===== src/rtl/axistream_merger.sv =====
// Two-way merge of ascending AXI-stream packets into one ascending packet.
// When one input's last word is popped, the other input is drained to finish the output packet.
module axistream_merger #(
    parameter int unsigned DATA_WIDTH = 8
) (
    input  logic                  clk,
    input  logic                  rst,
    input  logic                  a_tvalid,
    output logic                  a_tready,
    input  logic [DATA_WIDTH-1:0] a_tdata,
    input  logic                  a_tlast,
    input  logic                  b_tvalid,
    output logic                  b_tready,
    input  logic [DATA_WIDTH-1:0] b_tdata,
    input  logic                  b_tlast,
    output logic                  dest_tvalid,
    input  logic                  dest_tready,
    output logic [DATA_WIDTH-1:0] dest_tdata,
    output logic                  dest_tlast
);

    typedef enum logic [1:0] {
        MERGE   = 2'b00,
        DRAIN_A = 2'b01,
        DRAIN_B = 2'b10
    } state_t;

    state_t state;
    state_t state_next;
    logic   load;
    logic   take_a;
    logic   take_b;
    logic   tlast_in;

    assign load = !dest_tvalid || dest_tready;

    always_ff @(posedge clk or negedge rst) begin
        if (!rst) begin
            state <= MERGE;
        end else begin
            state <= state_next;
        end
    end

    always_comb begin
        state_next = state;
        case (state)
            MERGE: begin
                if (take_a && a_tlast) begin
                    state_next = DRAIN_B;
                end else if (take_b && b_tlast) begin
                    state_next = DRAIN_A;
                end
            end
            DRAIN_A: begin
                if (take_a && a_tlast) begin
                    state_next = MERGE;
                end
            end
            DRAIN_B: begin
                if (take_b && b_tlast) begin
                    state_next = MERGE;
                end
            end
            default: state_next = MERGE;
        endcase
    end

    // Pop selection; held at zero while reset is asserted.
    always_comb begin
        take_a = 1'b0;
        take_b = 1'b0;
        if (rst) begin
            case (state)
                MERGE: begin
                    if (a_tvalid && b_tvalid && load) begin
                        if (a_tdata <= b_tdata) begin
                            take_a = 1'b1;
                        end else begin
                            take_b = 1'b1;
                        end
                    end
                end
                DRAIN_A: take_a = load && a_tvalid;
                DRAIN_B: take_b = load && b_tvalid;
                default: begin
                    take_a = 1'b0;
                    take_b = 1'b0;
                end
            endcase
        end
    end

    assign a_tready = take_a;
    assign b_tready = take_b;
    assign tlast_in = take_a ? a_tlast : b_tlast;

    // Output tlast only comes from the drain phase, where the final word of the merge is popped.
    always_ff @(posedge clk or negedge rst) begin
        if (!rst) begin
            dest_tvalid <= 1'b0;
            dest_tdata  <= '0;
            dest_tlast  <= 1'b0;
        end else if (load) begin
            dest_tvalid <= take_a || take_b;
            if (take_a || take_b) begin
                dest_tdata <= take_a ? a_tdata : b_tdata;
                dest_tlast <= ((state == DRAIN_A) || (state == DRAIN_B)) && tlast_in;
            end
        end
    end

endmodule


===== config.mk =====
export PLATFORM = ihp-sg13g2
export DESIGN_NAME = axistream_merger
export DESIGN_NICKNAME = d
export VERILOG_FILES = /design/src/rtl/axistream_merger.sv
export SDC_FILE = /design/constraint.sdc
export NUM_CORES = 1
export LEC_CHECK = 0
export BUFFER_PORTS_ARGS = -buffer_cell sg13g2_buf_2
export CAP_MARGIN = 5
export CORE_UTILIZATION = 27
export DETAILED_ROUTE_END_ITERATION = 10
export SLEW_MARGIN = 40
export SYNTH_ARGS = -nofsm -noshare
export SYNTH_HDL_FRONTEND = slang
export SYNTH_SLANG_ARGS = --single-unit

===== constraint.sdc =====
create_clock -name clk -period 1.4 [get_ports clk]
set_clock_uncertainty 0.1 [all_clocks]
set_input_delay 0.14 -clock clk [delete_from_list [all_inputs] [get_ports clk]]
set_output_delay 0.14 -clock clk [all_outputs]
set_load 0.005 [all_outputs]

==> reports/results.tsv, run 1 <==
metric	value	unit
Avg Inst Size Synth	16.37	sq um
Slew Viols, Final	0	
Clock Tree Root	buf_4	
measured slew at the worst slew-check pin	0.2023	ns
WL Metal2	1959	microns
final core utilization	0.3988	
Max Root-Sink Buffers	2	
multi-input combinational cell area	878.2	sq um
cell taking the most area after synthesis	dfrbpq_1	
detailed-route wire length per cell	21.96	microns
Final Hold Viols	0	
fin crit period	1.340	ns
Setup CP Type	in -> out	
H-tree depth	1	
Metal4 WL post-DR	77	microns
Mapped Cells	94	
Final period util	0.9572	
sw power	0.3172	mW
hold slack	0.02951	ns
Leakage	214.6	nW
core area	5378	sq um
Pre-Repair DR Iteration Count	4	
vias	810	
Clk pwr share	0.110	
pins over their fanout limit	0	
nets	182	
register area	587.9	sq um
Chip Width	110.5	microns
CP Data Required Time	1.16	ns
Syn. warnings	1	
CP arrival	1.10	ns
first-pass GRT wire length	5385	microns
Metal3 wire len	1409	microns
RSZ-0062 raised after global routing	yes	
register area share after synthesis	0.3821	
Total Routing Usage GR	0.03954	
hpwl dp	2969	microns
Vias/cell	5.159	
num ports	35	
CP endpoint kind	output port	
#FFs+latches synth	12	
CTS Buf Count	3	
Slew HR	0.9193	
Net Sw Frac	0.2274	
synth unique cells	25	
overflow left after global routing	0	
max cap viols	0	
clock sinks	12	
Seq pwr share	0.540	
post-route setup TNS	0	ns
Placed Cells	148	
vias in the first global route	873	
top post-synthesis cells by area	dfrbpq_1 (38%), mux2_1 (19%), xor2_1 (5.7%)	
Tap Cells	0	
initial antenna violation count	0	
initial DRC count	28	
count of input and output buffers	34	
Die Span Y	110.5	microns
Syn Std Cell Area	1539	sq um
pin count of the biggest net entering global routing	8	
die area	12210	sq um
VDD IR max	3.212	mV
commonest non-fill, non-tap cells in the layout	buf_2 (35), buf_1 (23), mux2_1 (16)	
CTS tree	done	
final instance area	2145	sq um
DRC	0	
GPL Wtd Cong	0.4960	
row count	19	
Comb power frac	0.350	
outcome	finished, final reports clean	
syn nets	117	
final WL	3448	microns
Initial Util	0.2861	
area of placed instances	1990	sq um
Worst-Skew Late Latency	0.17	ns
area growth from synthesis to layout	39.39	%
HP Class	in -> reg	
share of cells above drive strength 1	0.3057	
Setup crit start kind	input pin	
endpoints failing setup	0	
CTS clock-pin slew for the worst setup and hold paths	0.05	ns
PD cells	650.3	nW/um^2
max layer used	Metal5	
antenna fix cells	0	
Top FF cell, synth	dfrbpq_1	
most common cell after layout, fill and taps aside	buf_2	
# fillers	343	
Synth top area share	0.3821	
Layout Cells excl Fill	157	
fmax	746.2	MHz
Worst Path Max Fanout	6	
number of routed nets with antenna violations	0	
Internal Power	1.077	mW
==> layout make-up <==
| cell class | instances | share of cell area |
|---|---|---|
| sequential | 12 | 0.2741 |
| timing repair buffer | 62 | 0.2758 |
| clock buffer | 3 | 0.02030 |
| inverter | 8 | 0.02030 |
| multi-input combinational | 72 | 0.4095 |
==> per-layer routing <==
metal	track usage	vias up
Metal4	0.003167	2
Metal3	0.05539	12
Metal5	0	-
Metal2	0.1069	333
Metal1	-	463
==> what timing repair did <==
item / CTS / global route
resized for setup: 0 / 5
endpoints found under the setup margin: 1 / 13
pin swaps: 3 / 9
hold buffers: 0 / 0
setup buffers: 2 / 5
==> sequential cells by signal (all words and copies together) (netlist names) <==
register,count
state,2
dest_tdata,8
dest_tlast,1
dest_tvalid,1
==> through the flow <==
stage	worst slack (ns)	total power, mW
3_5_place_dp	-0.05273	1.243
2_1_floorplan	0.09110	1.022
3_3_place_gp	-0.05563	1.229
6_report	0.05993	1.395
5_1_grt	-0.06518	1.484
4_1_cts	0.009698	1.399
==> worst paths after layout <==
path / start / to / slack (ns) / depth (start not counted)
setup reg to reg: dest_tvalid / dest_tdata[0] / 0.08 / 9
hold / removal: a_tlast / state[0] / 0.03 / 2
max in group asynchronous: rst / dest_tlast / 0.69 / 3
hold reg to reg: dest_tlast / dest_tlast / 0.22 / 2
min in group asynchronous: rst / dest_tdata[7] / 0.23 / 2
setup / recovery: a_tdata[6] / b_tready / 0.06 / 9
==> cells in the mapped netlist (all sizes together) (3+ instances only) <==
cell    number
a221oi       3
xor2         6
o21ai        7
nand2        9
nor2         3
inv          8
nand2b       5
mux2        16
dfrbpq      12
nor2b        5
==> logic make-up after synthesis <==
kind of cell	after synthesis	synth area share
buf+inv	10	0.04717
mux	16	0.1887
xor+xnor	8	0.07548
compound gates	14	0.09547
simple gates	34	0.2111
flops	12	0.3821
==> power groups by stage <==
| stage | clock network (mW) | registers [mW] | logic (mW) |
|---|---|---|---|
| after floorplan | 0 | 0.749 | 0.273 |
| after global placement | 0 | 0.758 | 0.472 |
| after detailed placement | 0 | 0.760 | 0.483 |
| after CTS | 0.160 | 0.755 | 0.484 |
| after global routing | 0.172 | 0.768 | 0.544 |
| final | 0.153 | 0.753 | 0.489 |
==> critical path, cell delays in order <==
cell,delay [ns]
buf_16,0.06
xor2_1,0.11
nor4_2,0.19
nand4_1,0.15
buf_1,0.10
nand3_1,0.04
o21ai_1,0.10
buf_2,0.13
buf_2,0.09
Power figures use the tool's default switching activity.
==> run 2: changes to the inputs <==
CELL_PAD_IN_SITES_DETAIL_PLACEMENT = 0   (was default)
CELL_PAD_IN_SITES_GLOBAL_PLACEMENT = 1   (was default)
PLACE_DENSITY_LB_ADDON = 0.1   (was default)
==> run 2 against run 1 <==
Clock-buffer cell count stayed put; highest routed layer is now Metal4; power up 0.40%; sequential cell count did not move; die area is the same; critical endpoint unchanged; largest cell class unchanged.
==> reports/results.tsv, run 2 (synthesized netlist as in run 1, its figures left out) <==
metric	value	unit	change
Setup CP Type	reg -> out		
Biggest register	dest_tdata		
commonest non-fill, non-tap cells in the layout	buf_1 (37), buf_2 (33), mux2_1 (16)		
cells along the critical path	nand2b_1 -> nand2_2 -> nor3_2 -> nand3_1 -> o21ai_1 -> buf_4 -> buf_8		
num ports	35		unchanged
r2r setup slk	0.06	ns	-0.02 ns
antenna fix cells	0		unchanged
Net Sw Frac	0.2252		-0.002146
final WL	3608	microns	+4.6%
Max Root-Sink Buffers	2		unchanged
CTS tree	done		
Placed Cells	162		+9.5%
detailed-route wire length per cell	21.22	microns	-3.4%
DRC	0		unchanged
Hold Startpoint	a_tlast		
Vias/cell	5.018		-2.7%
Leakage	204.6	nW	-4.7%
CP Capture Point	b_tready		
post-route setup TNS	0	ns	unchanged
Post-Place Worst Slack	-0.1090	ns	-0.05622 ns
Final WS setup	0.06033	ns	+0.0004029 ns
Final Hold Viols	0		unchanged
CP Data Required Time	1.16	ns	about the same
Worst-Skew Late Latency	0.17	ns	about the same
CP arrival	1.10	ns	about the same
CP endpoint kind	output port		
row count	19		unchanged
CTS Buf Count	3		unchanged
most common cell after layout, fill and taps aside	buf_1		
measured slew at the worst slew-check pin	0.2407	ns	+0.03837 ns
overflow left after global routing	0		unchanged
initial antenna violation count	0		unchanged
Critical Path Max Stage Delay	0.18	ns	about the same
VDD IR max	6.418	mV	+100%
largest registers	dest_tdata (8), state (2)		
Setup crit start kind	register		
pins over their fanout limit	0		unchanged
area of placed instances	2090	sq um	+5.0%
FF-to-FF End	dest_tdata[4]		
fmax	746.5	MHz	about the same
fin crit period	1.340	ns	-0.0004029 ns
Tap Cells	0		unchanged
sw power	0.3154	mW	-0.55%
CTS clock-pin slew for the worst setup and hold paths	0.05	ns	about the same
first-pass GRT wire length	5630	microns	+4.5%
Initial Util	0.2861		unchanged
max cap viols	0		unchanged
max reg flops	8		unchanged
outcome	finished, final reports clean		
Clk pwr share	0.110		about the same
PD cells	632.6	nW/um^2	-2.7%
slowest cell on the critical path	dfrbpq_1		
HP Class	in -> reg		
count of input and output buffers	34		unchanged
Worst setup startpoint	dest_tvalid		
final instance area	2214	sq um	+3.2%
Final period util	0.9569		about the same
hpwl dp	3043	microns	+2.5%
nets	195		+7.1%
clock sinks	12		unchanged
Seq pwr share	0.538		-0.002
Layout Cells excl Fill	170		+8.3%
Slew Viols, Final	0		unchanged
die area	12210	sq um	unchanged
GPL Wtd Cong	0.4868		-1.9%
Internal Power	1.085	mW	+0.68%
H-tree depth	1		unchanged
endpoints failing setup	0		unchanged
Clock Tree Root	buf_4		
Worst Path Max Fanout	6		unchanged
Reg2Reg Depth	8		-1
core area	5378	sq um	unchanged
vias	853		+5.3%
r2r startpoint	dest_tvalid		
share of cells above drive strength 1	0.2824		-0.02338
vias in the first global route	904		+3.6%
Slew HR	0.9040		-0.01530
Chip Width	110.5	microns	unchanged
Comb power frac	0.353		+0.003
Pre-Repair DR Iteration Count	4		unchanged
pin count of the biggest net entering global routing	9		+1
Total Routing Usage GR	0.04225		+0.002715
initial DRC count	23		-18%
area growth from synthesis to layout	43.87	%	
number of routed nets with antenna violations	0		unchanged
Die Span Y	110.5	microns	unchanged
## run 2: cell types whose count changed in the layout (fill, tap and decap cells not counted)
cell / delta
buf_16: -1
buf_2: -2
buf_1: +14
inv_2: +1
buf_4: +2
inv_1: -1
## run 2: how the worst min path moves through the flow
stage                       endpoint  slack (ns)  cells past startpoint
after floorplan             state[0]        0.12                      1
after global placement    dest_tlast        0.19                      2
after detailed placement  dest_tlast        0.20                      2
after CTS                   state[0]        0.03                      2
after global routing        state[0]        0.04                      2
final                       state[0]        0.03                      2
## run 2: power by group through the flow
| stage | Clock [mW] | Combinational (mW) | Sequential (mW) |
|---|---|---|---|
| global route | 0.170 | 0.545 | 0.771 |
| floorplan | 0 | 0.273 | 0.749 |
| CTS | 0.158 | 0.487 | 0.757 |
| global placement | 0 | 0.485 | 0.759 |
| detailed placement | 0 | 0.492 | 0.758 |
| finish | 0.154 | 0.494 | 0.753 |
## run 2: layer usage
metal | wire, microns | global-route usage | up-vias
Metal5 | 0 | 0 | -
Metal4 | 49 | 0 | 0
Metal3 | 1626 | 0.06953 | 10
Metal2 | 1932 | 0.1037 | 355
Metal1 | - | - | 488
## run 2: what timing repair did
action | 4_1_cts | 5_1_grt
hold buffers | 0 | 0
setup buffers | 0 | 5
setup endpoints to repair | 0 | 8
resized for setup | 0 | 5
## run 2: area by class of cell
class	count	area, sq um
multi-input combinational	72	878.2
sequential	12	587.9
fill	370	3164
timing repair buffer	75	658.6
inverter	8	45.36
clock buffer	3	43.55
## run 2: worst max-delay path: cells and delay by family (launching register included)
| kind | cells | cell delay [ns] |
|---|---|---|
| AOI/OAI and AO/OA | 1 | 0.15 |
| buffers and inverters | 2 | 0.24 |
| DFF | 1 | 0.18 |
| and+or+nand+nor | 4 | 0.34 |
## run 2: per-stage QoR
step | utilization | power [mW] | hold WS, ns
4_1_cts | 0.3968 | 1.402 | 0.03199
6_report | 0.4116 | 1.400 | 0.03313
2_1_floorplan | - | 1.022 | 0.1244
5_1_grt | 0.4116 | 1.486 | 0.03938
3_3_place_gp | 0.3887 | 1.244 | 0.1945
3_5_place_dp | 0.3887 | 1.250 | 0.2020
==> run 3: changes to the inputs <==
PLACE_DENSITY_LB_ADDON = 0.15   (was 0.1)
SETUP_SLACK_MARGIN = 0.15   (was default)
==> run 3 against run 2 <==
The run now ends with setup timing unresolved; maximum frequency decreased by 7.3%; non-clock buffer count increased by 15; via count increased by 13%; critical endpoint is now state[0]; core utilization increased by 6.4 points; worst hold slack got worse by 0.0086 ns; sequential cell count unchanged; combinational power increased by 17%; power increased by 6.7%; critical path depth increased by 8; design area increased by 15%.
==> reports/results.tsv, run 3 (synthesized netlist as in run 1, its figures left out) <==
metric	value	unit	change
Leakage	195.5	nW	-4.5%
post-cts hold buffer count	0		unchanged
overflow left after global routing	0		unchanged
PD cells	584.2	nW/um^2	-7.6%
Initial Util	0.2861		unchanged
# fillers	329		-11%
Final period util	1.032		+0.07494
core area	5378	sq um	unchanged
area growth from synthesis to layout	66.16	%	
Metal4 WL post-DR	110	microns	+120%
Clock Tree Root	buf_4		
number of routed nets with antenna violations	0		unchanged
fin crit period	1.445	ns	+0.1049 ns
CTS Buf Count	3		unchanged
first-pass GRT wire length	6444	microns	+14%
failing checks	setup timing		
CTS tree	done		
share of cells above drive strength 1	0.3351		+0.05278
Worst-Skew Late Latency	0.17	ns	about the same
detailed-route wire length per cell	21.88	microns	+3.1%
max reg flops	8		unchanged
H-tree depth	1		unchanged
most common cell after layout, fill and taps aside	buf_1		
final WL	4047	microns	+12%
Internal Power	1.149	mW	+5.9%
num ports	35		unchanged
clock sinks	12		unchanged
VDD IR max	2.451	mV	-62%
fmax	692.2	MHz	-7.3%
CP arrival	1.40	ns	+0.30 ns
commonest non-fill, non-tap cells in the layout	buf_1 (41), buf_2 (36), mux2_1 (16)		
initial antenna violation count	0		unchanged
multi-input combinational cell area	887.2	sq um	+1.0%
WL Metal2	2223	microns	+15%
vias in the first global route	1020		+13%
Tot Pwr	1.494	mW	+6.7%
CP endpoint kind	register		
vias	961		+13%
row count	19		unchanged
CP Data Required Time	1.35	ns	+0.19 ns
largest registers	dest_tdata (8), state (2)		
HP Class	in -> reg		
DRC	0		unchanged
Post-Place Worst Slack	-0.09569	ns	+0.01326 ns
measured slew at the worst slew-check pin	0.2124	ns	-0.02826 ns
Worst Path Max Fanout	3		-3
RSZ-0062 raised after global routing	yes		
Slew HR	0.9153		+0.01127
endpoints failing setup	1		+1
hpwl dp	3113	microns	+2.3%
Metal3 wire len	1714	microns	+5.4%
outcome	complete, but fails checks		
GPL Wtd Cong	0.4940		+1.5%
Total Routing Usage GR	0.04836		+0.006108
Biggest register	dest_tdata		
Die Span Y	110.5	microns	unchanged
Setup crit start kind	input pin		
Setup CP Type	in -> reg		
Clk pwr share	0.107		-0.003
Pre-Repair DR Iteration Count	4		unchanged
pins over their fanout limit	0		unchanged
initial DRC count	99		+330%
Net Sw Frac	0.2308		+0.005562
Final Hold Viols	0		unchanged
final instance area	2556	sq um	+15%
Final WS setup	-0.04458	ns	-0.1049 ns
CTS clock-pin slew for the worst setup and hold paths	0.05	ns	about the same
Slew Viols, Final	0		unchanged
Max Root-Sink Buffers	2		unchanged
r2r setup slk	0	ns	-0.06 ns
area of placed instances	2090	sq um	unchanged
Comb power frac	0.386		+0.033
nets	210		+7.7%
Seq pwr share	0.507		-0.031
Tap Cells	0		unchanged
antenna fix cells	0		unchanged
count of input and output buffers	34		unchanged
sw power	0.3447	mW	+9.3%
Chip Width	110.5	microns	unchanged
die area	12210	sq um	unchanged
pin count of the biggest net entering global routing	8		-1
max cap viols	0		unchanged
Vias/cell	5.195		+3.5%
register area	589.7	sq um	+0.31%
## run 3: changes by cell type in the layout (fill, tap and decap cells not counted), sizes merged
cell,change
buf,+15
## run 3: per-layer routing
layer / global-route usage / part of all wire / vias up
Metal5: 0 / 0 / -
Metal4: 0 / 0.027 / 0
Metal3: 0.07248 / 0.42 / 20
Metal2: 0.1283 / 0.55 / 420
Metal1: - / - / 521
## run 3: power by group through the flow
stage	Clock (mW)	Sequential, mW	Combinational, mW
floorplan	0	0.749	0.273
global placement	0	0.761	0.489
detailed placement	0	0.759	0.496
CTS	0.162	0.756	0.560
global route	0.175	0.774	0.633
finish	0.160	0.757	0.576
## run 3: path summary, 6_finish.rpt
kind / startpoint / end / cells past startpoint
worst min register to register: dest_tlast / dest_tlast / 2
max in group asynchronous: rst / dest_tdata[3] / 3
worst max register to register: dest_tvalid / dest_tdata[7] / 9
worst max-delay path: b_tdata[4] / state[0] / 15
min in group asynchronous: rst / dest_tvalid / 2
worst min-delay path: a_tlast / state[0] / 2
## run 3: final cells by class
type / count / area share
inverters: 8 / 0.01916
repair buffers: 90 / 0.3861
multi-input cells: 72 / 0.3471
clock buffers: 3 / 0.01703
flip-flops and latches: 12 / 0.2307
## run 3: repair_timing
action,CTS,global route
cloned,0,0
setup buffers,18,5
endpoints found under the hold margin,0,0
pin swaps,13,12
endpoints found under the setup margin,14,14
resized for setup,15,13
## run 3: through the flow
step	utilization	cells	TNS (ns)	hold slack, ns
floorplan	-	94	0	0.1244
global placement	0.3887	159	-0.4141	0.1928
detailed placement	0.3887	159	-0.9852	0.2050
CTS	0.4521	180	0	0.02309
global route	0.4754	185	-0.7800	0.03150
finish	0.4754	185	-0.04458	0.02455
## run 3: critical path: stages
cell and delay (ns):
buf_16 0.06, xor2_1 0.11, nor4_2 0.19, nand4_1 0.15, buf_1 0.11, buf_1 0.07, buf_1 0.07, buf_1 0.06
buf_2 0.08, buf_2 0.08, buf_2 0.07, buf_1 0.06, nand4_1 0.04, or2_1 0.07, a221oi_1 0.05
